File: config.mk
export PLATFORM = asap7
export DESIGN_NAME = param_seq_cu
export DESIGN_NICKNAME = d
export VERILOG_FILES = /design/src/rtl/param_seq_cu_pkg.sv /design/src/rtl/param_seq_cu_decode.sv /design/src/rtl/param_seq_cu.sv
export SDC_FILE = /design/constraint.sdc
export NUM_CORES = 1
export LEC_CHECK = 0
export BUFFER_PORTS_ARGS = -buffer_cell BUFx4_ASAP7_75t_R
export CAP_MARGIN = 20
export CORE_ASPECT_RATIO = 1.5
export CORE_UTILIZATION = 46
export CORNER = TC
export DETAILED_ROUTE_END_ITERATION = 10
export PLACE_DENSITY = 0.7
export SLEW_MARGIN = 20
export SYNTH_ARGS = -nofsm -noshare
export SYNTH_HDL_FRONTEND = slang
export SYNTH_HIERARCHICAL = 1
export SYNTH_MINIMUM_KEEP_SIZE = 0
export SYNTH_SLANG_ARGS = --single-unit
File: constraint.sdc
# times in ps, capacitances in fF
create_clock -name clk -period 320 [get_ports clk]
set_clock_uncertainty 10 [all_clocks]
set_input_delay 64 -clock clk [delete_from_list [all_inputs] [get_ports clk]]
set_output_delay 64 -clock clk [all_outputs]
set_load 2 [all_outputs]
File: src/rtl/param_seq_cu_pkg.sv
// param_seq_cu_pkg: opcodes, FSM state encoding and RF write-source codes
// shared by the sequencer and its decoder.
// The PAUSE state exists only when CU_SINGLE_STEP_EN is defined.
package param_seq_cu_pkg;

   localparam logic [3:0] OP_NOP  = 4'd0;
   localparam logic [3:0] OP_LDI  = 4'd1;
   localparam logic [3:0] OP_MOV  = 4'd2;
   localparam logic [3:0] OP_ALU  = 4'd3;
   localparam logic [3:0] OP_JZ   = 4'd4;
   localparam logic [3:0] OP_JC   = 4'd5;
   localparam logic [3:0] OP_JMP  = 4'd6;
   localparam logic [3:0] OP_HALT = 4'd7;

   localparam logic [2:0] SRC_ALU   = 3'd0;
   localparam logic [2:0] SRC_CONST = 3'd1;
   localparam logic [2:0] SRC_REG   = 3'd2;

   typedef enum logic [2:0] {
      S_IDLE   = 3'd0,
      S_FETCH  = 3'd1,
      S_DECODE = 3'd2,
      S_EXEC   = 3'd3,
`ifdef CU_SINGLE_STEP_EN
      S_WB     = 3'd4,
      S_PAUSE  = 3'd5
`else
      S_WB     = 3'd4
`endif
   } state_t;

   // Opcodes 8..15 are unassigned and behave exactly like NOP.
   function automatic logic [3:0] norm_op(input logic [3:0] raw);
      return raw[3] ? OP_NOP : raw;
   endfunction

endpackage

File: src/rtl/param_seq_cu_decode.sv
// cu_decode: purely combinational split of an instruction word into the
// opcode and the datapath control fields. All fields are passed through for
// every opcode; only the RF write source depends on the opcode.
module cu_decode
   import param_seq_cu_pkg::*;
#(
   parameter int DW   = 8,
   parameter int RA   = 4,
   parameter int PCW  = 6,
   parameter int ALUW = 2,
   parameter int IW   = 4 + 2*RA + DW
) (
   input  logic [IW-1:0]   instr,
   output logic [3:0]      op,
   output logic [DW-1:0]   cu_const,
   output logic [2:0]      in_mux,
   output logic [RA-1:0]   out_mux,
   output logic [RA-1:0]   reg_add,
   output logic [ALUW-1:0] ins_sel,
   output logic [PCW-1:0]  target
);

   // Field extraction and write-source selection
   always_comb begin
      op       = norm_op(instr[IW-1 -: 4]);
      reg_add  = instr[IW-5 -: RA];
      out_mux  = instr[IW-5-RA -: RA];
      cu_const = instr[DW-1:0];
      ins_sel  = instr[ALUW-1:0];
      target   = instr[PCW-1:0];
      in_mux   = SRC_ALU;
      case (op)
         OP_LDI:  in_mux = SRC_CONST;
         OP_MOV:  in_mux = SRC_REG;
         default: in_mux = SRC_ALU;
      endcase
   end

endmodule

File: src/rtl/param_seq_cu.sv
// param_seq_cu: program-sequencing control unit. Fetches from a synchronous
// program ROM, decodes into RF/ALU controls, latches Z/CO on ALU ops and
// resolves conditional jumps until HALT.
// Optional: CU_SINGLE_STEP_EN adds a Step input and a PAUSE state entered
// after every completed instruction (except HALT).
//
// Handshake: Start is a level sampled only in IDLE; one sampled high starts
// the program at PC=0 and Busy stays high until the machine returns to IDLE.
// Done pulses for one cycle in the EXEC cycle of HALT (Busy still high, so a
// Start in that cycle is ignored); Busy drops on the following cycle.
module param_seq_cu
   import param_seq_cu_pkg::*;
#(
   parameter int DW   = 8,
   parameter int RA   = 4,
   parameter int PCW  = 6,
   parameter int ALUW = 2,
   parameter int IW   = 4 + 2*RA + DW
) (
   input  logic            clk,
   input  logic            reset,
   input  logic            Start,
`ifdef CU_SINGLE_STEP_EN
   input  logic            Step,
`endif
   input  logic [IW-1:0]   Instr,
   input  logic            Z,
   input  logic            CO,
   output logic [PCW-1:0]  PC,
   output logic [DW-1:0]   CUconst,
   output logic [2:0]      InMuxAdd,
   output logic [RA-1:0]   OutMuxAdd,
   output logic [RA-1:0]   RegAdd,
   output logic            WE,
   output logic [ALUW-1:0] InsSel,
   output logic            Busy,
   output logic            Done,
   output logic [2:0]      dbg_state
);

`ifdef CU_SINGLE_STEP_EN
   localparam state_t S_AFTER = S_PAUSE;
`else
   localparam state_t S_AFTER = S_FETCH;
`endif

   state_t          state_q, state_d;
   logic [PCW-1:0]  pc_q, pc_d;
   logic [3:0]      op_q, op_d;
   logic [PCW-1:0]  tgt_q, tgt_d;
   logic [DW-1:0]   cu_const_q, cu_const_d;
   logic [2:0]      in_mux_q, in_mux_d;
   logic [RA-1:0]   out_mux_q, out_mux_d;
   logic [RA-1:0]   reg_add_q, reg_add_d;
   logic [ALUW-1:0] ins_sel_q, ins_sel_d;
   logic            zf_q, zf_d;
   logic            cf_q, cf_d;
   logic            we_q, we_d;
   logic            done_q, done_d;

   logic [3:0]      dec_op;
   logic [DW-1:0]   dec_const;
   logic [2:0]      dec_in_mux;
   logic [RA-1:0]   dec_out_mux;
   logic [RA-1:0]   dec_reg_add;
   logic [ALUW-1:0] dec_ins_sel;
   logic [PCW-1:0]  dec_target;

   cu_decode #(
      .DW   (DW),
      .RA   (RA),
      .PCW  (PCW),
      .ALUW (ALUW),
      .IW   (IW)
   ) u_decode (
      .instr    (Instr),
      .op       (dec_op),
      .cu_const (dec_const),
      .in_mux   (dec_in_mux),
      .out_mux  (dec_out_mux),
      .reg_add  (dec_reg_add),
      .ins_sel  (dec_ins_sel),
      .target   (dec_target)
   );

   // Next-state, PC, flag and registered-output computation
   always_comb begin
      state_d    = state_q;
      pc_d       = pc_q;
      op_d       = op_q;
      tgt_d      = tgt_q;
      cu_const_d = cu_const_q;
      in_mux_d   = in_mux_q;
      out_mux_d  = out_mux_q;
      reg_add_d  = reg_add_q;
      ins_sel_d  = ins_sel_q;
      zf_d       = zf_q;
      cf_d       = cf_q;
      we_d       = 1'b0;
      done_d     = 1'b0;
      case (state_q)
         S_IDLE: begin
            if (Start) begin
               pc_d    = '0;
               zf_d    = 1'b0;
               cf_d    = 1'b0;
               state_d = S_FETCH;
            end
         end
         S_FETCH: state_d = S_DECODE;
         S_DECODE: begin
            // ROM data is valid now; capture decoded fields so they stay
            // stable through EXEC and WB.
            op_d       = dec_op;
            tgt_d      = dec_target;
            cu_const_d = dec_const;
            in_mux_d   = dec_in_mux;
            out_mux_d  = dec_out_mux;
            reg_add_d  = dec_reg_add;
            ins_sel_d  = dec_ins_sel;
            done_d     = (dec_op == OP_HALT);
            state_d    = S_EXEC;
         end
         S_EXEC: begin
            case (op_q)
               OP_ALU: begin
                  zf_d    = Z;
                  cf_d    = CO;
                  we_d    = 1'b1;
                  state_d = S_WB;
               end
               OP_LDI, OP_MOV: begin
                  we_d    = 1'b1;
                  state_d = S_WB;
               end
               OP_JZ: begin
                  pc_d    = zf_q ? tgt_q : pc_q + 1'b1;
                  state_d = S_AFTER;
               end
               OP_JC: begin
                  pc_d    = cf_q ? tgt_q : pc_q + 1'b1;
                  state_d = S_AFTER;
               end
               OP_JMP: begin
                  pc_d    = tgt_q;
                  state_d = S_AFTER;
               end
               OP_HALT: state_d = S_IDLE;
               default: begin
                  pc_d    = pc_q + 1'b1;
                  state_d = S_AFTER;
               end
            endcase
         end
         S_WB: begin
            pc_d    = pc_q + 1'b1;
            state_d = S_AFTER;
         end
`ifdef CU_SINGLE_STEP_EN
         S_PAUSE: begin
            if (Step) state_d = S_FETCH;
         end
`endif
         default: state_d = S_IDLE;
      endcase
   end

   // Sequencer state and registered outputs; reset aborts immediately
   always_ff @(posedge clk or negedge reset) begin
      if (!reset) begin
         state_q    <= S_IDLE;
         pc_q       <= '0;
         op_q       <= OP_NOP;
         tgt_q      <= '0;
         cu_const_q <= '0;
         in_mux_q   <= SRC_ALU;
         out_mux_q  <= '0;
         reg_add_q  <= '0;
         ins_sel_q  <= '0;
         zf_q       <= 1'b0;
         cf_q       <= 1'b0;
         we_q       <= 1'b0;
         done_q     <= 1'b0;
      end else begin
         state_q    <= state_d;
         pc_q       <= pc_d;
         op_q       <= op_d;
         tgt_q      <= tgt_d;
         cu_const_q <= cu_const_d;
         in_mux_q   <= in_mux_d;
         out_mux_q  <= out_mux_d;
         reg_add_q  <= reg_add_d;
         ins_sel_q  <= ins_sel_d;
         zf_q       <= zf_d;
         cf_q       <= cf_d;
         we_q       <= we_d;
         done_q     <= done_d;
      end
   end

   assign PC        = pc_q;
   assign CUconst   = cu_const_q;
   assign InMuxAdd  = in_mux_q;
   assign OutMuxAdd = out_mux_q;
   assign RegAdd    = reg_add_q;
   assign InsSel    = ins_sel_q;
   assign WE        = we_q;
   assign Done      = done_q;
   assign Busy      = (state_q != S_IDLE);
   assign dbg_state = state_q;

endmodule

# After elaboration in Yosys (flattened, before gate mapping)
# Index checks and enable logic that the tools add are counted.
# Widths: inputs -> output; s select.
# totals
ff_bits,44
latchBits,0
mem_bits_rw,0
romBits,0
inputBits,25
output_inout_bits,33
word_cells,57
mem_count,0
# op_classes
addsub,1
n_mul,0
n_div,0
magnitude_cmp,0
eq_ne,17
n_shift,0
mux,18
bitwise_logic,0
reduce_logical,8
# ops
cell,count
$pmux 6 s4,1
$eq 4x3->1 const B,5
$mux 6,3
$pmux 6 s3,1
$pmux 3 s5,1
$eq 4x2->1 const B,3
$eq 4x1->1 const B,2
$add 6x1->6 const B,1
$eq 3x2->1 const B,2
$mux 1,6
$mux 3,2
$ne 2x2->1 const B,3
$pmux 3 s2,1
$reduce_and 3->1,2
$reduce_bool 3->1,2
$pmux 1 s2,2
$pmux 2 s2,1
$reduce_or 4->1,1
$eq 3x1->1 const B,1
$eq 3x3->1 const B,1
$logic_not 3->1,1
$reduce_or 3->1,1
$reduce_bool 2->1,1

# Longest topological paths before layout
# Gate-level depths: netlist (run 1).
# logic_depth
depth_word,4
ltp_mapped,6
mapped_depth_nobuf,5

# By module
# The synthesis (run 1) kept the hierarchy.
# by_module_without_submodules
mod,n_inst,cells_per_inst,area_per_inst_um2,seq_area_each_um2
param_seq_cu,1,225,31.814,16.680
cu_decode,1,36,2.654,0.000

# Worst setup path after synthesis (run 1)
# No wires, ideal clock.
# synth_timing
path_kind,reg-to-reg
startpoint,"register state_q[1], in the netlist dbg_state[1]"
endpoint,"register pc_q[5], in the netlist PC[5]"
arrival_ps,231.2
setup_slack_ps,60.0
path_stages_with_launch,6
synth_period_minus_slack_ps,260.0
path_cell_list,DFFASRHQNx1 -> OR2x2 -> OR5x1 -> AOI21x1 -> AO221x1 -> OA21x2
# synth_between
elab_chain_cells,3
elab_cells_between_ends,8
classes_between,4 x eq/ne; 1 x mux; 3 x reduce/logical
# synth_lines
item,line,text
"start, declared",param_seq_cu.sv:47,"state_t state_q, state_d;"
"start signal, assigned",param_seq_cu.sv:185,state_q <= state_d;
$eq 3x2->1 (tied with other cells),param_seq_cu.sv:101,case (state_q)
$ne 2x2->1 (no source line) or $reduce_bool 3->1 (tied branches),--,
$reduce_and 3->1 (no source line),--,
"end signal, assigned",param_seq_cu.sv:186,pc_q <= pc_d;
"end, declared",param_seq_cu.sv:48,"logic [PCW-1:0] pc_q, pc_d;"
# Parallel ways exist; a longest one is shown, timed or not.
# A chain may end at the register's enable or synchronous reset.

# Final worst setup path (run 1)
# layout_timing
startpoint,"register state_q[2], in the netlist dbg_state[2]"
endpoint,output Busy
# layout_between
elab_chain_cells,1
# layout_lines
item,line,text
$reduce_bool 3->1,param_seq_cu.sv:209,assign Busy = (state_q != S_IDLE);
"end, declared",param_seq_cu.sv:36,"output logic Busy,"
# No other way between the ends.

==> results of run 1 <==
## sequential cells by signal, summed over array words and instances, names as in the netlist
register,count
zf_q,1
Done,1
PC,6
OutMuxAdd,4
RegAdd,4
cf_q,1
InMuxAdd,3
dbg_state,3
WE,1
tgt_q,6
InsSel,2
CUconst,8
op_q,4
## worst max-delay path, stage by stage, from the launching register on
cell                     delay (ps)
DFFASRHQNx1_ASAP7_75t_R          94
AND3x1_ASAP7_75t_R               40
INVx1_ASAP7_75t_R                 9
BUFx4_ASAP7_75t_R                27
## worst max-delay path by stage
stage,start,endpoint,slack [ps],depth (start not counted)
after floorplan,dbg_state[1],PC[5],60,5
after global placement,dbg_state[1],PC[5],52,5
after detailed placement,dbg_state[1],PC[4],48,5
after CTS,dbg_state[2],Busy,20,3
after global routing,dbg_state[2],Busy,10,3
final,dbg_state[2],Busy,23,3
## cell type report
| class | instances | area (um^2) |
|---|---|---|
| Fill cell | 412 | 29.0 |
| Multi-Input combinational cell | 130 | 12.7 |
| Tap cell | 76 | 2.22 |
| Inverter | 51 | 2.36 |
| Timing Repair Buffer | 63 | 6.40 |
| Tie cell | 46 | 2.01 |
| Clock buffer | 8 | 0.685 |
| Sequential cell | 44 | 16.7 |
## layer usage
metal,up-vias,global-route usage (%),routed length (um)
M5,0,2.59,25
M7,-,0,0
M6,0,0,0
M2,1235,14.7,210
M4,29,2.98,60
M1,913,-,-
M3,132,13.5,293
## kinds of logic (layout without fill, tap and decap cells)
family / after synthesis / in the layout / synth area share [%]
AO/OA/AOI/OAI: 57 / 57 / 17.3
XOR/XNOR: 2 / 2 / 0.931
buffers and inverters: 85 / 122 / 14.5
flip-flops: 44 / 44 / 48.4
other: 2 / 46 / 0.254
AND/OR/NAND/NOR: 71 / 71 / 18.7
## metrics by stage
step           std cells  instance area [um^2]  setup WS [ps]
2_1_floorplan        305                  36.4           60.0
3_3_place_gp         410                  42.4           52.2
3_5_place_dp         410                  42.4           48.1
4_1_cts              418                  43.1           20.3
5_1_grt              418                  43.1           10.5
6_report             418                  43.1           22.8
## report_power, final
| group | total (mW) | leakage [nW] | switching [mW] | internal, mW |
|---|---|---|---|---|
| clock | 0.0813 | 0.716 | 0.0488 | 0.0325 |
| combinational | 0.487 | 22.7 | 0.228 | 0.259 |
| sequential | 0.298 | 7.30 | 0.0445 | 0.254 |
| total | 0.866 | 30.7 | 0.321 | 0.545 |
## cell usage in the layout (no fill, tap or decap), drive strengths merged
| master | netlist | layout |
|---|---|---|
| BUF | 34 | 71 |
| INV | 51 | 51 |
| DFFASRHQN | 44 | 44 |
| TIEHI | 1 | 44 |
| AND2 | 35 | 35 |
| AO21 | 33 | 33 |
| NOR2 | 7 | 7 |
| AND3 | 6 | 6 |
| OR3 | 6 | 6 |
| OR2 | 6 | 6 |
| OA21 | 5 | 5 |
| AO22 | 5 | 5 |
| NAND2 | 4 | 4 |
| AOI21 | 4 | 4 |
| AO32 | 4 | 4 |
| OAI21 | 3 | 3 |
| OR5 | 2 | 2 |
| OR4 | 2 | 2 |
| AND4 | 2 | 2 |
| TIELO | 1 | 2 |
| AO221 | 2 | 2 |
| AND5 | 1 | 1 |
| AO31 | 1 | 1 |
| XOR2 | 1 | 1 |
| XNOR2 | 1 | 1 |
==> metrics.txt, run 1 <==
# TYPE chip_impl_metric gauge
chip_impl_metric{name="synth_top_cell_area_share",unit="%"} 48.4
chip_impl_metric{name="vias_per_cell",unit=""} 5.52
chip_impl_metric{name="globalRouteTotalUtil",unit="%"} 6.84
chip_impl_metric{name="drt_first_iter_violations",unit=""} 48
chip_impl_info{name="yosys.area.top_type",value="DFFASRHQNx1_ASAP7_75t_R"} 1
chip_impl_metric{name="cts_resized",unit=""} 0
chip_impl_metric{name="ff2ff_setup_slack",unit="ps"} 40
chip_impl_metric{name="die_w",unit="um"} 9.07
chip_impl_metric{name="flow.area_growth_from_synthesis",unit="%"} 25.0
chip_impl_metric{name="critPathArrivalTime",unit="ps"} 223
chip_impl_metric{name="syn-instance-count",unit=""} 261
chip_impl_metric{name="htreeDepth",unit=""} 2
chip_impl_metric{name="synth-async-reset-ratio",unit="%"} 100
chip_impl_metric{name="vdd_drop_max",unit="mV"} 4.61
chip_impl_info{name="timing_worst_setup_path_type",value="reg -> out"} 1
chip_impl_info{name="top_cell_types_by_occurrence_after_synthesis",value="INVx1_ASAP7_75t_R (46), DFFASRHQNx1_ASAP7_75t_R (44), AND2x2_ASAP7_75t_R (34), AO21x1_ASAP7_75t_R (33), BUFx2_ASAP7_75t_R (32)"} 1
chip_impl_metric{name="fp.dieArea",unit="um^2"} 114
chip_impl_metric{name="clk_transition_reported_paths",unit="ps"} 35
chip_impl_metric{name="fin_worst_hold_slack",unit="ps"} 8.37
chip_impl_metric{name="numCtsBuffers",unit=""} 5
chip_impl_metric{name="drv_slew",unit=""} 0
chip_impl_metric{name="netlist-cell-type-count",unit=""} 31
chip_impl_metric{name="utilization",unit="%"} 59.8
chip_impl_metric{name="final_layout_size_suffix_gt1_share",unit="%"} 38.9
chip_impl_info{name="grt_setup_unrepaired",value="false"} 1
chip_impl_info{name="worst_r2r_startpoint",value="dbg_state[1]"} 1
chip_impl_metric{name="synth_area",unit="um^2"} 34.5
chip_impl_metric{name="design.core.area",unit="um^2"} 72.0
chip_impl_metric{name="timing_hold_violations_final",unit=""} 0
chip_impl_metric{name="avgRoutedWirePerCell",unit="um"} 1.41
chip_impl_metric{name="fin_nets",unit=""} 366
chip_impl_metric{name="grt_first_pass_wirelength",unit="mm"} 1.00
chip_impl_metric{name="finalWeightedCongestion",unit=""} 0.559
chip_impl_metric{name="synth_warn",unit=""} 33
chip_impl_metric{name="power_density",unit="nW/um^2"} 20100
chip_impl_metric{name="cts_setup_buffers",unit=""} 0
chip_impl_metric{name="synth.yosys.seq_area_share",unit="%"} 48.4
chip_impl_metric{name="drt_pass_1_iters",unit=""} 3
chip_impl_info{name="hold_path_class",value="in -> async"} 1
chip_impl_metric{name="vias_in_the_first_global_route",unit=""} 2285
chip_impl_metric{name="row_count",unit=""} 38
chip_impl_metric{name="detailed_place_hpwl",unit="um"} 470
chip_impl_metric{name="cts_max_path_buffers",unit=""} 2
chip_impl_metric{name="finalPower",unit="mW"} 0.866
chip_impl_info{name="yosys_most_used_dff",value="DFFASRHQNx1_ASAP7_75t_R"} 1
chip_impl_metric{name="cts_hold_buf",unit=""} 0
chip_impl_info{name="synth_most_common_cell",value="INVx1_ASAP7_75t_R"} 1
chip_impl_info{name="endpoint_kind",value="output pin"} 1
chip_impl_info{name="worst_r2r_endpoint",value="PC[3]"} 1
chip_impl_metric{name="antennaDiodeCount",unit=""} 0
chip_impl_info{name="tritoncts",value="done"} 1
chip_impl_metric{name="worst_r2r_path_depth",unit=""} 5
chip_impl_metric{name="cp_data_required_time",unit="ps"} 246
chip_impl_metric{name="postSynthRegisterBits",unit=""} 44
chip_impl_metric{name="routed_wl",unit="um"} 590
chip_impl_metric{name="detailroute.via_count",unit=""} 2309
chip_impl_info{name="setup.worst_path.start_class",value="flop"} 1
chip_impl_metric{name="gr-total-overflow",unit=""} 0
chip_impl_metric{name="cap_violations",unit=""} 0
chip_impl_info{name="outcome",value="completed"} 1
chip_impl_metric{name="fin_crit",unit="ps"} 297
chip_impl_metric{name="clk-insertion-delay-late",unit="ps"} 54
chip_impl_metric{name="timing.setup.tns",unit="ps"} 0
chip_impl_info{name="ctsRootBufferMaster",value="BUFx2_ASAP7_75t_R"} 1
chip_impl_metric{name="die_span_y",unit="um"} 12.6
chip_impl_metric{name="worst_slew_margin_rel",unit="%"} 63.6
chip_impl_metric{name="period_utilization_post_route",unit="%"} 92.9
chip_impl_metric{name="postRouteAntennaNets",unit=""} 0
chip_impl_metric{name="cts_num_sinks",unit=""} 44
chip_impl_metric{name="worstPathMaxFanout",unit=""} 7
chip_impl_metric{name="max_clock_freq",unit="GHz"} 3.36
chip_impl_metric{name="io-pin-count",unit=""} 58
chip_impl_metric{name="port-buffer-count",unit=""} 57
chip_impl_metric{name="syn-mean-instance-area",unit="um^2"} 0.132
chip_impl_metric{name="grt_max_degree",unit=""} 45
chip_impl_metric{name="power.static_leakage",unit="nW"} 30.7
chip_impl_metric{name="drcViolationCount",unit=""} 0
chip_impl_info{name="synthTopCellsByArea",value="DFFASRHQNx1_ASAP7_75t_R (48%), AND2x2_ASAP7_75t_R (8.6%), AO21x1_ASAP7_75t_R (8.4%)"} 1
chip_impl_metric{name="floorplan.initialDensity",unit="%"} 47.9
chip_impl_metric{name="final-setup-viol-count",unit=""} 0
chip_impl_metric{name="worst_margin_pin_slew",unit="ps"} 116
(Power assumes the default switching activity.)
==> run 2, diff against run 1 <==
Settings changed: CORE_UTILIZATION 46 to 25, CTS_CLUSTER_DIAMETER from default to 10, PLACE_DENSITY 0.7 to default.
Clock period 320 ps to 360 ps, I/O delays scaled along.
==> metrics.txt, run 2 (synthesis gave the netlist of run 1 again) <==
# TYPE chip_impl_metric gauge
chip_impl_metric{name="avgRoutedWirePerCell",unit="um"} 1.52
chip_impl_metric{name="final_layout_size_suffix_gt1_share",unit="%"} 38.3
chip_impl_metric{name="placement.cell_area",unit="um^2"} 42.9
chip_impl_metric{name="max_clock_freq",unit="GHz"} 3.24
chip_impl_metric{name="clk-insertion-delay-late",unit="ps"} 57
chip_impl_metric{name="power_switching_share",unit="%"} 37.3
chip_impl_metric{name="drcViolationCount",unit=""} 0
chip_impl_metric{name="power.static_leakage",unit="nW"} 30.5
chip_impl_metric{name="io-pin-count",unit=""} 58
chip_impl_metric{name="gr-total-overflow",unit=""} 0
chip_impl_metric{name="post_place_setup_slack",unit="ps"} 86.5
chip_impl_metric{name="drt-m2-wl",unit="um"} 263
chip_impl_info{name="timing_worst_setup_path_type",value="reg -> out"} 1
chip_impl_metric{name="clkPwrFrac",unit="%"} 10.9
chip_impl_metric{name="worst_slew_margin_rel",unit="%"} 66.6
chip_impl_info{name="setup.worst_path.start_class",value="flop"} 1
chip_impl_metric{name="drv_slew",unit=""} 0
chip_impl_metric{name="postRouteAntennaNets",unit=""} 0
chip_impl_metric{name="timing_hold_violations_final",unit=""} 0
chip_impl_metric{name="routed_wl",unit="um"} 675
chip_impl_metric{name="die_w",unit="um"} 11.6
chip_impl_metric{name="fin_ws",unit="ps"} 51.6
chip_impl_info{name="most_frequent_standard_cell_in_the_layout_excluding_fill_and_tap_cells",value="BUFx4_ASAP7_75t_R"} 1
chip_impl_info{name="outcome",value="completed"} 1
chip_impl_metric{name="largest_reg_flops",unit=""} 8
chip_impl_metric{name="floorplan.initialDensity",unit="%"} 25.7
chip_impl_metric{name="finalInstanceArea",unit="um^2"} 43.7
chip_impl_metric{name="cts_setup_buffers",unit=""} 0
chip_impl_metric{name="gr-usage-m2",unit="%"} 9.66
chip_impl_metric{name="port-buffer-count",unit=""} 57
chip_impl_metric{name="post_layout_nonfiller_instances",unit=""} 443
chip_impl_metric{name="power.share.sequential",unit="%"} 34.5
chip_impl_metric{name="vdd_drop_max",unit="mV"} 2.49
chip_impl_metric{name="design_internal_power",unit="mW"} 0.487
chip_impl_metric{name="netSwitchingPower",unit="mW"} 0.290
chip_impl_metric{name="cts_resized",unit=""} 0
chip_impl_metric{name="die_span_y",unit="um"} 16.4
chip_impl_info{name="grt_busiest_layer",value="M2"} 1
chip_impl_metric{name="power_density",unit="nW/um^2"} 17800
chip_impl_metric{name="p_comb_share",unit="%"} 54.5
chip_impl_info{name="top_library_cells_by_usage_in_the_layout_fill_and_taps_aside",value="BUFx4_ASAP7_75t_R (62), INVx1_ASAP7_75t_R (46), DFFASRHQNx1_ASAP7_75t_R (44), TIEHIx1_ASAP7_75t_R (44), AND2x2_ASAP7_75t_R (34)"} 1
chip_impl_metric{name="antennaDiodeCount",unit=""} 0
chip_impl_metric{name="cp_data_required_time",unit="ps"} 278
chip_impl_metric{name="grt_use_m3",unit="%"} 9.03
chip_impl_metric{name="fin_nets",unit=""} 363
chip_impl_metric{name="count_of_fill_cells_added_during_filler_insertion",unit=""} 700
chip_impl_info{name="hold_path_class",value="in -> async"} 1
chip_impl_info{name="ctsRootBufferMaster",value="BUFx4_ASAP7_75t_R"} 1
chip_impl_metric{name="vias_in_the_first_global_route",unit=""} 2275
chip_impl_metric{name="timing.setup.tns",unit="ps"} 0
chip_impl_metric{name="multiInputGateArea",unit="um^2"} 12.7
chip_impl_metric{name="register_area",unit="um^2"} 16.7
chip_impl_info{name="tritoncts",value="done"} 1
chip_impl_metric{name="vias_per_cell",unit=""} 5.10
chip_impl_metric{name="numCtsBuffers",unit=""} 5
chip_impl_metric{name="groute.layer.m4.usage",unit="%"} 1.51
chip_impl_metric{name="period_utilization_post_route",unit="%"} 85.7
chip_impl_metric{name="cap_violations",unit=""} 0
chip_impl_metric{name="drt_pass_1_iters",unit=""} 3
chip_impl_metric{name="drt_first_iter_violations",unit=""} 26
chip_impl_metric{name="finalPower",unit="mW"} 0.777
chip_impl_metric{name="worst_margin_pin_slew",unit="ps"} 107
chip_impl_metric{name="cts_hold_buf",unit=""} 0
chip_impl_metric{name="final-setup-viol-count",unit=""} 0
chip_impl_metric{name="clk_transition_reported_paths",unit="ps"} 25
chip_impl_metric{name="globalRouteTotalUtil",unit="%"} 4.51
chip_impl_info{name="endpoint_kind",value="output pin"} 1
chip_impl_metric{name="fp.dieArea",unit="um^2"} 190
chip_impl_metric{name="flow.area_growth_from_synthesis",unit="%"} 26.9
chip_impl_metric{name="m3WireLength",unit="um"} 325
chip_impl_metric{name="detailroute.via_count",unit=""} 2260
chip_impl_metric{name="htreeDepth",unit=""} 2
chip_impl_metric{name="cts_num_sinks",unit=""} 44
chip_impl_metric{name="detailed_place_hpwl",unit="um"} 524
chip_impl_metric{name="grt_max_degree",unit=""} 45
chip_impl_metric{name="grt_first_pass_wirelength",unit="mm"} 1.09
chip_impl_metric{name="critPathArrivalTime",unit="ps"} 226
chip_impl_metric{name="row_count",unit=""} 52
chip_impl_metric{name="fin_crit",unit="ps"} 308
chip_impl_info{name="grt_setup_unrepaired",value="false"} 1
chip_impl_metric{name="cts_max_path_buffers",unit=""} 2
chip_impl_metric{name="dp_cells",unit=""} 435
chip_impl_metric{name="design.core.area",unit="um^2"} 134
chip_impl_metric{name="finalWeightedCongestion",unit=""} 0.553
chip_impl_metric{name="worstPathMaxFanout",unit=""} 7
chip_impl_metric{name="wl_m4",unit="um"} 47
## run 2: cell count changes in the layout (fill, tap and decap cells not counted), sizes merged
cell and change:
INV +1, BUF -4
## run 2: area by class of cell
cell class | instances | share of cell area, %
clock buffers | 7 | 1.73
clock inverters | 1 | 0.200
inverters | 51 | 5.40
multi-input cells | 130 | 29.1
flip-flops and latches | 44 | 38.1
well taps | 104 | 6.94
tie cells | 46 | 4.60
repair buffers | 60 | 13.9
## run 2: critical path: stages (launching register included)
cell and delay, ps:
DFFASRHQNx1_ASAP7_75t_R 91, AND3x1_ASAP7_75t_R 41, INVx1_ASAP7_75t_R 10, BUFx4_ASAP7_75t_R 27
## run 2: path summary, 6_finish.rpt
check	startpoint	end	slack, ps	depth (start not counted)
hold / removal	reset	RegAdd[2]	19	1
max in group asynchronous	reset	PC[5]	288	1
hold reg to reg	zf_q	zf_q	46	1
setup reg to reg	dbg_state[1]	PC[4]	77	5
min in group clk	Instr[0]	tgt_q[0]	32	2
setup / recovery	dbg_state[2]	Busy	52	3
## run 2: power by group through the flow
stage          sequential [mW]  combinational, mW  clock [mW]
2_1_floorplan            0.265              0.324           0
3_3_place_gp             0.273              0.424           0
3_5_place_dp             0.273              0.427           0
4_1_cts                  0.269              0.429      0.0878
5_1_grt                  0.273              0.448      0.0919
6_report                 0.268              0.424      0.0849
## run 2: metrics by stage
stage | util [%] | hold slack [ps]
final | 32.6 | 18.9
after global placement | 32.0 | 48.2
after global routing | 32.6 | 18.8
after detailed placement | 32.0 | 47.4
after floorplan | - | 40.8
after CTS | 32.6 | 19.3
## run 2: layer usage
metal	vias up	part of all wire [%]
M7	-	0
M2	1205	39
M4	36	7.0
M3	112	48
M1	907	-
M5	0	5.8
M6	0	0
